$ cat src/rtl/out_xor_signature.sv
// Folds each output channel to DOUT_WIDTH bits, XOR-reduces the channels through a
// registered binary tree, and builds a per-run signature and word count bounded by ap_start/ap_done.
module out_xor_signature #(
    parameter int CH_NUM     = 4,
    parameter int DIN_WIDTH  = 32,
    parameter int DOUT_WIDTH = 4,
    parameter int SIG_WIDTH  = 32,
    parameter int CNT_WIDTH  = 24
) (
    input  logic                           ap_clk,
    input  logic                           ap_rst_n,
    input  logic                           ap_start,
    input  logic                           ap_done,
    input  logic [CH_NUM-1:0]              ch_write,
    input  logic [CH_NUM*DIN_WIDTH-1:0]    ch_din,
    output logic [DOUT_WIDTH-1:0]          data_out,
    output logic                           data_valid,
    output logic [SIG_WIDTH-1:0]           sig_out,
    output logic [CNT_WIDTH-1:0]           word_cnt,
    output logic                           sig_valid,
    output logic                           busy
);
    localparam int LVL    = $clog2(CH_NUM);
    localparam int CHUNKS = DIN_WIDTH / DOUT_WIDTH;
    localparam int NODES  = 2 * CH_NUM - 1;
    localparam int LAT    = LVL + 2;
    localparam int DW     = $clog2(LAT + 1);
    localparam int PCW    = $clog2(CH_NUM + 1);
    localparam int CW1    = CNT_WIDTH + 1;

    typedef enum logic [1:0] {IDLE, RUN, DRAIN, REPORT} state_t;

    state_t               state, state_next;
    logic                 ap_start_q;
    logic                 start_edge;
    logic                 acc_en;
    logic                 clear_run;
    logic                 load_drain;
    logic                 fire;
    logic [DW-1:0]        drain_cnt;
    logic                 out_tag;

    logic [DOUT_WIDTH-1:0] fold [CH_NUM];
    // Heap-ordered tree: node n has children 2n+1 and 2n+2; leaves hold the folded channels.
    logic [DOUT_WIDTH-1:0] node_val [NODES];
    logic                  node_vld [NODES];
    logic                  node_tag [NODES];

    logic [PCW-1:0]        pop;
    logic [CW1-1:0]        cnt_sum;
    logic [CNT_WIDTH-1:0]  cnt_sat;
    logic [SIG_WIDTH-1:0]  sig_next;

    always_comb begin
        for (int i = 0; i < CH_NUM; i++) begin
            fold[i] = '0;
            for (int c = 0; c < CHUNKS; c++) begin
                fold[i] = fold[i] ^ ch_din[i*DIN_WIDTH + c*DOUT_WIDTH +: DOUT_WIDTH];
            end
        end
    end

    always_ff @(posedge ap_clk) begin
        if (!ap_rst_n) begin
            for (int n = 0; n < NODES; n++) begin
                node_val[n] <= '0;
                node_vld[n] <= 1'b0;
                node_tag[n] <= 1'b0;
            end
            data_out   <= '0;
            data_valid <= 1'b0;
            out_tag    <= 1'b0;
        end else begin
            for (int i = 0; i < CH_NUM; i++) begin
                node_val[CH_NUM-1+i] <= fold[i];
                node_vld[CH_NUM-1+i] <= ch_write[i];
                node_tag[CH_NUM-1+i] <= acc_en;
            end
            for (int n = 0; n < CH_NUM - 1; n++) begin
                node_val[n] <= (node_vld[2*n+1] ? node_val[2*n+1] : '0)
                             ^ (node_vld[2*n+2] ? node_val[2*n+2] : '0);
                node_vld[n] <= node_vld[2*n+1] | node_vld[2*n+2];
                node_tag[n] <= (node_vld[2*n+1] & node_tag[2*n+1])
                             | (node_vld[2*n+2] & node_tag[2*n+2]);
            end
            data_out   <= node_val[0];
            data_valid <= node_vld[0];
            out_tag    <= node_tag[0];
        end
    end

    always_comb begin
        pop = '0;
        for (int i = 0; i < CH_NUM; i++) begin
            pop = pop + PCW'(ch_write[i]);
        end
        cnt_sum  = {1'b0, word_cnt} + CW1'(pop);
        cnt_sat  = cnt_sum[CNT_WIDTH] ? '1 : cnt_sum[CNT_WIDTH-1:0];
        sig_next = {sig_out[SIG_WIDTH-2:0], sig_out[SIG_WIDTH-1]} ^ SIG_WIDTH'(data_out);
    end

    assign start_edge = ap_start & ~ap_start_q;
    assign busy       = (state == RUN) | (state == DRAIN);

    always_comb begin
        state_next = state;
        acc_en     = 1'b0;
        clear_run  = 1'b0;
        load_drain = 1'b0;
        fire       = 1'b0;
        case (state)
            IDLE, REPORT: begin
                if (start_edge) begin
                    clear_run  = 1'b1;
                    state_next = RUN;
                end
            end
            RUN: begin
                acc_en = 1'b1;
                if (ap_done) begin
                    load_drain = 1'b1;
                    state_next = DRAIN;
                end
            end
            DRAIN: begin
                // Waits out the pipeline so the last tagged word is folded in before reporting.
                if (drain_cnt == '0) begin
                    fire       = 1'b1;
                    state_next = REPORT;
                end
            end
            default: state_next = IDLE;
        endcase
    end

    always_ff @(posedge ap_clk) begin
        if (!ap_rst_n) begin
            state      <= IDLE;
            ap_start_q <= 1'b0;
            drain_cnt  <= '0;
            sig_out    <= '0;
            word_cnt   <= '0;
            sig_valid  <= 1'b0;
        end else begin
            state      <= state_next;
            ap_start_q <= ap_start;
            sig_valid  <= fire;
            if (load_drain) begin
                drain_cnt <= DW'(LAT);
            end else if (state == DRAIN && drain_cnt != '0) begin
                drain_cnt <= drain_cnt - 1'b1;
            end
            if (clear_run) begin
                sig_out  <= '0;
                word_cnt <= '0;
            end else begin
                if (acc_en) begin
                    word_cnt <= cnt_sat;
                end
                if (data_valid && out_tag) begin
                    sig_out <= sig_next;
                end
            end
        end
    end
endmodule

$ cat config.mk
export PLATFORM = asap7
export DESIGN_NAME = out_xor_signature
export DESIGN_NICKNAME = d
export VERILOG_FILES = /design/src/rtl/out_xor_signature.sv
export SDC_FILE = /design/constraint.sdc
export NUM_CORES = 1
export LEC_CHECK = 0
export ABC_AREA = 1
export BUFFER_PORTS_ARGS = -buffer_cell BUFx2_ASAP7_75t_R
export CAP_MARGIN = 10
export CELL_PAD_IN_SITES_DETAIL_PLACEMENT = 2
export CELL_PAD_IN_SITES_GLOBAL_PLACEMENT = 2
export CORE_MARGIN = 0.5
export CORE_UTILIZATION = 30
export CORNER = BC
export DETAILED_ROUTE_END_ITERATION = 8
export PLACE_DENSITY_LB_ADDON = 0.12
export SLEW_MARGIN = 20
export SYNTH_ARGS = -nofsm -noshare
export SYNTH_HDL_FRONTEND = slang
export SYNTH_SLANG_ARGS = --single-unit
export TNS_END_PERCENT = 20
$ cat constraint.sdc
# times in ps, capacitances in fF
create_clock -name ap_clk -period 370 [get_ports ap_clk]
set_clock_uncertainty 15 [all_clocks]
set_input_delay 37 -clock ap_clk [delete_from_list [all_inputs] [get_ports ap_clk]]
set_output_delay 37 -clock ap_clk [all_outputs]
set_load 0.5 [all_outputs]
==> results of run 1 <==
[through the flow]
step | setup WS [ps] | power (mW) | area [um^2]
after global placement | 42.3 | 0.798 | 108
after detailed placement | 36.5 | 0.801 | 108
final | 82.8 | 1.08 | 112
after CTS | 84.8 | 1.09 | 112
after global routing | 71.4 | 1.11 | 112
after floorplan | 74.7 | 0.750 | 94.0
[repair_timing]
item,4_1_cts,5_1_grt
endpoints found under the setup margin,0,0
gates resized for setup,0,0
setup buffers,0,0
hold buffers,11,1
hold endpoints to repair,10,1
[cells by family (layout without fill, tap and decap cells)]
kind of cell | Yosys count | count (layout)
compound gates | 98 | 98
xor+xnor | 125 | 125
fa+ha+maj | 3 | 3
buf+inv | 147 | 323
flops | 108 | 108
simple gates | 230 | 230
[layer usage]
metal  share of wire, %  wire length [um]
M2                   41               743
M3                   47               862
M4                  7.4               134
M5                  4.2                77
M6                    0                 0
M7                    0                 0
[state kept, by name, summed over array words and instances, names as in the netlist]
name	cells
sig_out	32
node_val	28
word_cnt	24
node_vld	7
data_out	4
node_tag	4
drain_cnt	3
state	2
ap_start_q	1
data_valid	1
out_tag	1
sig_valid	1
[cell type report]
cell class	instances	area (um^2)
clock buffer	11	1.59
clock inverter	5	0.802
fill	1843	198
inverter	95	4.36
multi-input combinational	456	54.2
sequential	108	31.5
tap	130	3.79
timing repair buffer	212	15.5
[layout by cell type (no fill, tap or decap), types with 12 or more instances in the layout]
cell type  Yosys  final
AND2x2        46     46
AND3x1        15     15
AO21x1        34     34
AOI21x1       25     25
BUFx2         47    210
DFFHQNx1     108    108
INVx1         84     84
NAND2x1       30     30
NAND3x1       12     12
NOR2x1        80     80
NOR2x2        12     12
OA21x2        17     17
OAI22x1       13     13
OR4x1         15     15
XNOR2x2       16     16
XOR2x2       108    108
[worst register-to-register path: stages (launching register included)]
cell and delay (ps):
DFFHQNx1 51, NOR2x2 35, NOR2x1 23, AO21x2 40, INVx3 46, OA211x2 66
[where the power goes]
part	switching, mW	total, mW	internal, mW
logic	0.107	0.277	0.171
clock network	0.170	0.297	0.127
registers	0.0240	0.504	0.480
total	0.301	1.08	0.777
[worst min path at each step]
stage                              start              to  slack, ps
after detailed placement     node_tag[0]         out_tag         18
final                         ch_din[56]  node_val[4][0]          4
after CTS                        ap_done        state[0]        0.5
after global placement    node_val[0][2]     data_out[2]         18
after floorplan           node_val[0][0]     data_out[0]         18
after global routing            ap_start      ap_start_q          1
==> flow_summary_export.csv, run 1 <==
group,metric,value,unit
die,io_pins,199,
drt,totalWireLength,1820,um
sta,setup_viol,0,
sta,hold_viol_final,0,
clocking,clock-sinks,108,
finish,fin_util,36.1,%
drt,wl_per_cell,1.79,um
die,die_w,18.7,um
die,core-area,310,um^2
yosys,synthFlopType,"DFFHQNx1",
die,start_util,30.3,%
finish,final_cells,1017,
global_routing,grtUsageTotal,6.61,%
drt,post_drt_via_cell_ratio,5.78,
sta,timing.final.max_slew_violations,0,
worst_setup_path,cp_cell_sequence,"BUFx2 > BUFx2 > INVx1 > FAx1 > FAx1 > FAx1 > INVx1 > NOR2x1 > NAND2x2 > NOR2x1 > NAND2x1 > XOR2x2 > OA21x2",
clocking,clockRootBuffer,"BUFx4",
drt,drc,0,
yosys,syn_area_per_cell,0.132,um^2
yosys,syn_area,94.0,um^2
drt,drtIter0Drc,60,
drt,vias,5877,
yosys,yosys_warnings,1,
power,peakVddDrop,3.23,mV
yosys,yosysTopAreaCell,"DFFHQNx1",
yosys,seq_area_frac_synth,33.5,%
worst_setup_path,cp_num_cells,13,
sta,tns,0,ps
worst_setup_path,cp_slowest_cell,"FAx1",
placement,routabilityCongestion,0.548,
min_path,holdCritPathClass,"in2reg",
clocking,cts.path.max_buffers,2,
clocking,cts_buffers,9,
yosys,syn_nets,850,
worst_setup_path,path_class,"in2reg",
sta,finalCritPeriodShare,77.6,%
power,leakage,74.3,nW
sta,rsz0062_at_grt,"false",
yosys,synth_cell_types,34,
yosys,synthTopCellsByArea,"DFFHQNx1 (34%), XOR2x2 (18%), NOR2x1 (7.4%)",
global_routing,grt_start_max_net_pins,46,
yosys,yosys_register_bits,108,
sta,slew_headroom,67.9,%
worst_setup_path,endpoint,"word_cnt[10]",
yosys,synth_comb_area_leader,"simple AND/OR/NAND/NOR gates",
yosys,synthSimpleGateAreaFrac,24.4,%
worst_setup_path,crit_fanout,4,
yosys,synth_commonest_cells,"DFFHQNx1 (108), XOR2x2 (108), INVx1 (84)",
worst_setup_path,arrival,315,ps
worst_setup_path,required,398,ps
sta,fin_crit,287,ps
worst_setup_path,crit_start,"ch_write[1]",
yosys,synth_top_area_share,33.5,%
placement,dp_hpwl,1520,um
global_routing,grtUsagem4,2.60,%
worst_setup_path,cp-end-kind,"register",
placement,io_buffers,198,
yosys,async_flop_share,0,%
worst_setup_path,max_stage_delay,50,ps
die,die_y,18.7,um
worst_setup_path,r2r_slack,93,ps
sta,fin_hold_ws,3.73,ps
power,powerDensity,9650,mW/mm^2
global_routing,grt_pass1_wl,2970,um
worst_setup_path,start_kind,"primary input",
worst_setup_path,cp_common_cell,"FAx1",
drt,drtPass1Iterations,3,
clocking,cts_tree,"built",
run,max-cap-violations,0,
finish,drive_above_1_share,51.3,%
sta,max_freq,3.48,GHz
finish,num_antenna_cells,0,
global_routing,overflow,0,
yosys,synth_xor_area_share,21.3,%
worst_setup_path,reg2reg_to,"sig_out[1]",
clocking,cts.htree.levels,3,
die,dieArea,350,um^2
finish,syn2layout_area_growth,18.9,%
global_routing,grt_pass1_vias,6621,
worst_setup_path,cpLargestDelayFamily,"adder cells",
placement,placed_cells,989,
worst_setup_path,r2r.worst_path.cells,5,
global_routing,top_usage_layer,"M2",
yosys,postSynthCellCount,711,
drt,drtAntennaViolNets,0,
clocking,clk_latency,52,ps
clocking,path_clk_slew,27,ps
die,num_rows,65,
sta,tightest_slew,103,ps
yosys,synth_fa_ha_area_share,0.652,%
worst_setup_path,worst-path-buf-inv,4,
global_routing,use_m2,13.9,%
global_routing,use_m3,13.4,%
finish,final_net_count,1021,
worst_setup_path,r2r-start,"state[0]",
outcome,status,"finished, final reports clean",
yosys,synth_compound_area_share,11.3,%
min_path,hold_depth,4,
Power figures use the tool's default switching activity.
==> run 2, diff against run 1 <==
- clock period: 370 -> 255 ps (I/O delays scaled with it)
==> run 2 against run 1 <==
  * Combinational power grew 53%
  * Cell count grew 4.0%
  * Utilization grew 1.3 points
  * Die area is the same
  * Clock power grew 36%
  * Total power grew 45%
  * Critical endpoint is now word_cnt[20]
  * Largest cell class unchanged
==> flow_summary_export.csv, run 2 (same netlist as run 1, synthesis figures left out) <==
group,metric,value,unit
outcome,status,"finished, final reports clean",
power,leakage,77.6,nW
sta,fin_crit,246,ps
die,die_y,18.7,um
finish,largest-register,"sig_out",
power,powerDensity,13500,mW/mm^2
sta,rsz0062_at_grt,"false",
worst_setup_path,required,281,ps
clocking,clk_latency,53,ps
sta,tightest_slew,82.9,ps
worst_setup_path,crit_fanout,4,
min_path,hold_depth,5,
die,die_w,18.7,um
worst_setup_path,endpoint,"word_cnt[20]",
placement,post-place-ws,-36.3,ps
die,start_util,30.3,%
finish,multi_input_area,54.3,um^2
finish,layout_common_cells,"BUFx2 (233), XOR2x2 (108), DFFHQNx1 (108)",
worst_setup_path,r2r-start,"word_cnt[0]",
placement,routabilityCongestion,0.555,
finish,reg.largest.list,"sig_out x32, node_val x28, word_cnt x24",
placement,dp_hpwl,1540,um
drt,totalWireLength,1880,um
finish,nFillCells,1862,
drt,wl_per_cell,1.77,um
global_routing,grt_start_max_net_pins,58,
sta,fin_hold_ws,3.64,ps
clocking,path_clk_slew,25,ps
drt,post_drt_via_cell_ratio,5.74,
sta,finalCritPeriodShare,96.5,%
worst_setup_path,r2r_slack,11,ps
clocking,cts_buffers,9,
global_routing,grtUsageTotal,6.83,%
die,io_pins,199,
sta,fin_ws,8.95,ps
placement,place_area,110,um^2
die,dieArea,350,um^2
global_routing,overflow,0,
placement,io_buffers,198,
sta,setup_viol,0,
worst_setup_path,r2r.worst_path.cells,10,
drt,drtIter0Drc,60,
sta,hold_viol_final,0,
clocking,cts.path.max_buffers,2,
worst_setup_path,path_class,"in2reg",
drt,drtPass1Iterations,4,
worst_setup_path,reg2reg_to,"word_cnt[20]",
global_routing,grt_pass1_vias,6798,
clocking,clockRootBuffer,"BUFx4",
finish,design_area,116,um^2
finish,final_net_count,1062,
global_routing,grt_pass1_wl,3070,um
finish,final_common_cell,"BUFx2",
sta,slew_headroom,74.1,%
sta,timing.final.max_slew_violations,0,
drt,drc,0,
drt,vias,6074,
clocking,clock-sinks,108,
finish,syn2layout_area_growth,23.1,%
clocking,postCtsSetupBuffers,0,
power,peakVddDrop,3.71,mV
die,core-area,310,um^2
die,num_rows,65,
worst_setup_path,cp-end-kind,"register",
clocking,cts_tree,"built",
clocking,cts.htree.levels,3,
drt,drtAntennaViolNets,0,
run,max-cap-violations,0,
min_path,holdCritPathClass,"in2reg",
finish,drive_above_1_share,53.9,%
finish,largest_reg_flops,32,
worst_setup_path,start_kind,"primary input",
finish,regArea,31.5,um^2
sta,max_freq,4.06,GHz
worst_setup_path,arrival,272,ps
finish,num_antenna_cells,0,
worst_setup_path,crit_start,"ch_write[1]",
-- run 2: cell type report --
class / instances / share of cell area, %
multi-input cells: 456 / 46.9
flip-flops and latches: 108 / 27.2
repair buffers: 253 / 16.4
inverters: 95 / 3.92
well taps: 130 / 3.28
clock buffers: 10 / 1.17
clock inverters: 6 / 1.07
-- run 2: where the power goes --
part           total (mW)  internal (mW)  leakage, nW  switching, mW
logic               0.425          0.264         58.3          0.161
clock network       0.405          0.158         1.62          0.247
registers           0.732          0.697         17.7         0.0350
-- run 2: routing by layer --
layer  global-route usage [%]  wire length (um)
M7                          0                 0
M4                       2.52               121
M5                       2.26                68
M2                       14.8               795
M3                       13.7               891
M6                          0                 0
-- run 2: timing repair --
action / CTS / global route
setup endpoints to repair: 0 / 1
endpoints found under the hold margin: 42 / 0
hold buffers: 35 / 0
gates resized for setup: 0 / 1
-- run 2: worst min-delay path by stage --
| stage | from | to |
|---|---|---|
| global route | ch_din[58] | node_val[4][2] |
| detailed placement | node_tag[0] | out_tag |
| finish | ap_start | ap_start_q |
| floorplan | ap_start | ap_start_q |
| CTS | ap_start | ap_start_q |
| global placement | node_tag[0] | out_tag |
-- run 2: per-stage QoR --
step                util [%]  TNS [ps]  power [mW]  cells
global route            37.3         0        1.61   1058
global placement        35.6      -647        1.17   1007
CTS                     37.3         0        1.58   1058
floorplan                  -     -79.3        1.09    711
detailed placement      35.6      -731        1.18   1007
finish                  37.3         0        1.56   1058
-- run 2: worst max-delay path: stages --
cell and delay (ps):
BUFx2 11, BUFx2 19, INVx8 7, FAx1 39, FAx1 30, BUFx3 23, AOI21x1 19, INVx1 16
NOR2x2 16, BUFx3 16, NAND2x1 10, OR4x1 28, AOI21x1 9
==> run 3, diff against run 2 <==
- CORE_MARGIN: 0.5 -> default
- PLACE_DENSITY: default -> 0.76
- PLACE_DENSITY_LB_ADDON: 0.12 -> default
==> run 3 against run 2 <==
  * Clock power shrank 5.7%
  * Sequential power about the same
  * Largest cell class unchanged
  * Cell area decreased by 0.40%
  * Sequential share of layout area up 0.11 points
  * Register-to-register slack improved by 4 ps
  * Worst setup slack worse by 1.6 ps
  * Global-route usage is 0.29 points lower
  * Flip-flop and latch count unchanged
  * Die area is 11% higher
==> flow_summary_export.csv, run 3 (same netlist as run 1, synthesis figures left out) <==
group,metric,value,unit
drt,drtIter0Drc,107,
finish,fin_util,37.2,%
placement,io_buffers,198,
finish,largest-register,"sig_out",
drt,totalWireLength,2040,um
worst_setup_path,arrival,272,ps
power,powerDensity,13300,mW/mm^2
worst_setup_path,start_kind,"primary input",
finish,reg.largest.list,"sig_out x32, node_val x28, word_cnt x24",
drt,post_drt_via_cell_ratio,5.86,
drt,dr_wl_m3,929,um
placement,dp_hpwl,1640,um
power,peakVddDrop,3.01,mV
finish,final_common_cell,"BUFx2",
global_routing,grt_pass1_wl,3240,um
power,p_int,1.08,mW
power,p_comb_share,27.5,%
drt,drtAntennaViolNets,0,
finish,syn2layout_area_growth,22.6,%
clocking,cts_buffers,9,
min_path,holdCritPathClass,"in2reg",
global_routing,overflow,0,
clocking,cts.htree.levels,3,
die,io_pins,199,
worst_setup_path,max_stage_delay,43,ps
sta,tns,0,ps
worst_setup_path,r2r-start,"word_cnt[0]",
die,start_util,30.3,%
worst_setup_path,required,280,ps
worst_setup_path,r2r_slack,15,ps
min_path,min_to,"node_val[4][1]",
global_routing,grt_pass1_vias,6535,
die,dieArea,388,um^2
power,power_frac_clock,24.9,%
drt,drc,0,
worst_setup_path,cp-end-kind,"register",
clocking,path_clk_slew,28,ps
sta,rsz0062_at_grt,"false",
drt,wl_m4,233,um
clocking,clockRootBuffer,"BUFx4",
sta,timing.final.max_slew_violations,0,
clocking,clock-sinks,108,
min_path,hold_depth,5,
global_routing,grt_start_max_net_pins,58,
sta,fin_hold_ws,4.39,ps
die,num_rows,65,
clocking,cts.path.max_buffers,2,
global_routing,grtUsageTotal,6.53,%
worst_setup_path,cp_slowest_cell,"FAx1",
die,core-area,310,um^2
finish,final_net_count,1060,
power,power_frac_seq,47.6,%
sta,finalCritPeriodShare,97.1,%
drt,drtPass1Iterations,4,
finish,drive_above_1_share,53.7,%
run,max-cap-violations,0,
worst_setup_path,reg2reg_to,"word_cnt[13]",
placement,routabilityCongestion,0.541,
outcome,status,"finished, final reports clean",
sta,tightest_slew,83.2,ps
finish,num_antenna_cells,0,
worst_setup_path,crit_fanout,3,
finish,largest_reg_flops,32,
power,power.total,1.54,mW
sta,hold_viol_final,0,
power,power.switching,0.461,mW
sta,setup_viol,0,
drt,wl_m2,794,um
worst_setup_path,cp_cell_sequence,"BUFx2 > BUFx2 > INVx8 > FAx1 > FAx1 > BUFx3 > AOI21x1 > NAND3x1 > NOR2x2 > AND2x2 > INVx1 > AOI21x1 > AOI21x1",
worst_setup_path,cp_common_cell,"AOI21x1",
worst_setup_path,crit_start,"ch_write[1]",
sta,fin_crit,248,ps
die,die_y,19.7,um
clocking,cts_tree,"built",
power,leakage,76.9,nW
worst_setup_path,r2r.worst_path.cells,10,
drt,wl_per_cell,1.93,um
power,swShare,30.0,%
sta,max_freq,4.04,GHz
drt,top_layer,"M5",
clocking,postCtsSetupBuffers,0,
clocking,clk_latency,54,ps
worst_setup_path,path_class,"in2reg",
die,die_w,19.7,um
finish,layout_common_cells,"BUFx2 (232), XOR2x2 (108), DFFHQNx1 (108)",
drt,vias,6192,
min_path,hp-start,"ch_din[57]",
sta,slew_headroom,74.0,%
==> run 3: cell count changes in the layout (fill, tap and decap cells not counted) <==
cell and change:
NAND3x2 -1, CKINVDCx6p67 -1, INVx8 +2, BUFx2 -1, BUFx6f -3, BUFx3 +2
INVx5 -1, CKINVDCx10 +1, CKINVDCx5p33 +1, NAND3x1 +1, INVx3 -1, BUFx24 -1
==> run 3: worst max-delay path: cells and delay by family <==
kind,cells,cell delay (ps)
adder cells (fa/ha/maj),2,78
buffers and inverters,5,66
AO/OA/AOI/OAI,3,30
AND/OR/NAND/NOR,3,69
==> run 3: power groups by stage <==
stage | logic (mW) | clock network, mW | registers, mW
after floorplan | 0.340 | 0 | 0.749
after global routing | 0.442 | 0.410 | 0.735
after CTS | 0.427 | 0.394 | 0.732
after detailed placement | 0.415 | 0 | 0.758
after global placement | 0.412 | 0 | 0.757
final | 0.423 | 0.382 | 0.732
==> run 3: how the worst max path moves through the flow <==
stage / end / slack (ps)
floorplan: word_cnt[10] / -22
global placement: word_cnt[17] / -31
detailed placement: word_cnt[17] / -35
CTS: word_cnt[13] / 10
global route: word_cnt[13] / 1
finish: word_cnt[13] / 7
==> run 3: final cells by class <==
class	instances	area [um^2]
Clock inverter	7	1.68
Tap cell	130	3.79
Inverter	95	4.53
Sequential cell	108	31.5
Fill cell	1842	195
Multi-Input combinational cell	456	54.2
Timing Repair Buffer	251	18.7
Clock buffer	9	0.919
==> run 3: through the flow <==
| step | worst slack [ps] | instance area [um^2] | instances |
|---|---|---|---|
| 2_1_floorplan | -22.1 | 94.2 | 711 |
| 3_3_place_gp | -31.1 | 110 | 1006 |
| 3_5_place_dp | -35.4 | 110 | 1006 |
| 4_1_cts | 9.94 | 115 | 1056 |
| 5_1_grt | 1.10 | 115 | 1056 |
| 6_report | 7.38 | 115 | 1056 |
==> run 3: layer usage <==
metal	vias up	global-route usage [%]
M5	0	1.87
M6	0	0
M4	97	4.13
M7	-	0
M1	2590	-
M2	3211	13.0
M3	294	13.0
==> run 3: timing repair <==
item	4_1_cts	5_1_grt
resized for setup	0	0
hold buffers	34	0
hold endpoints to repair	40	0
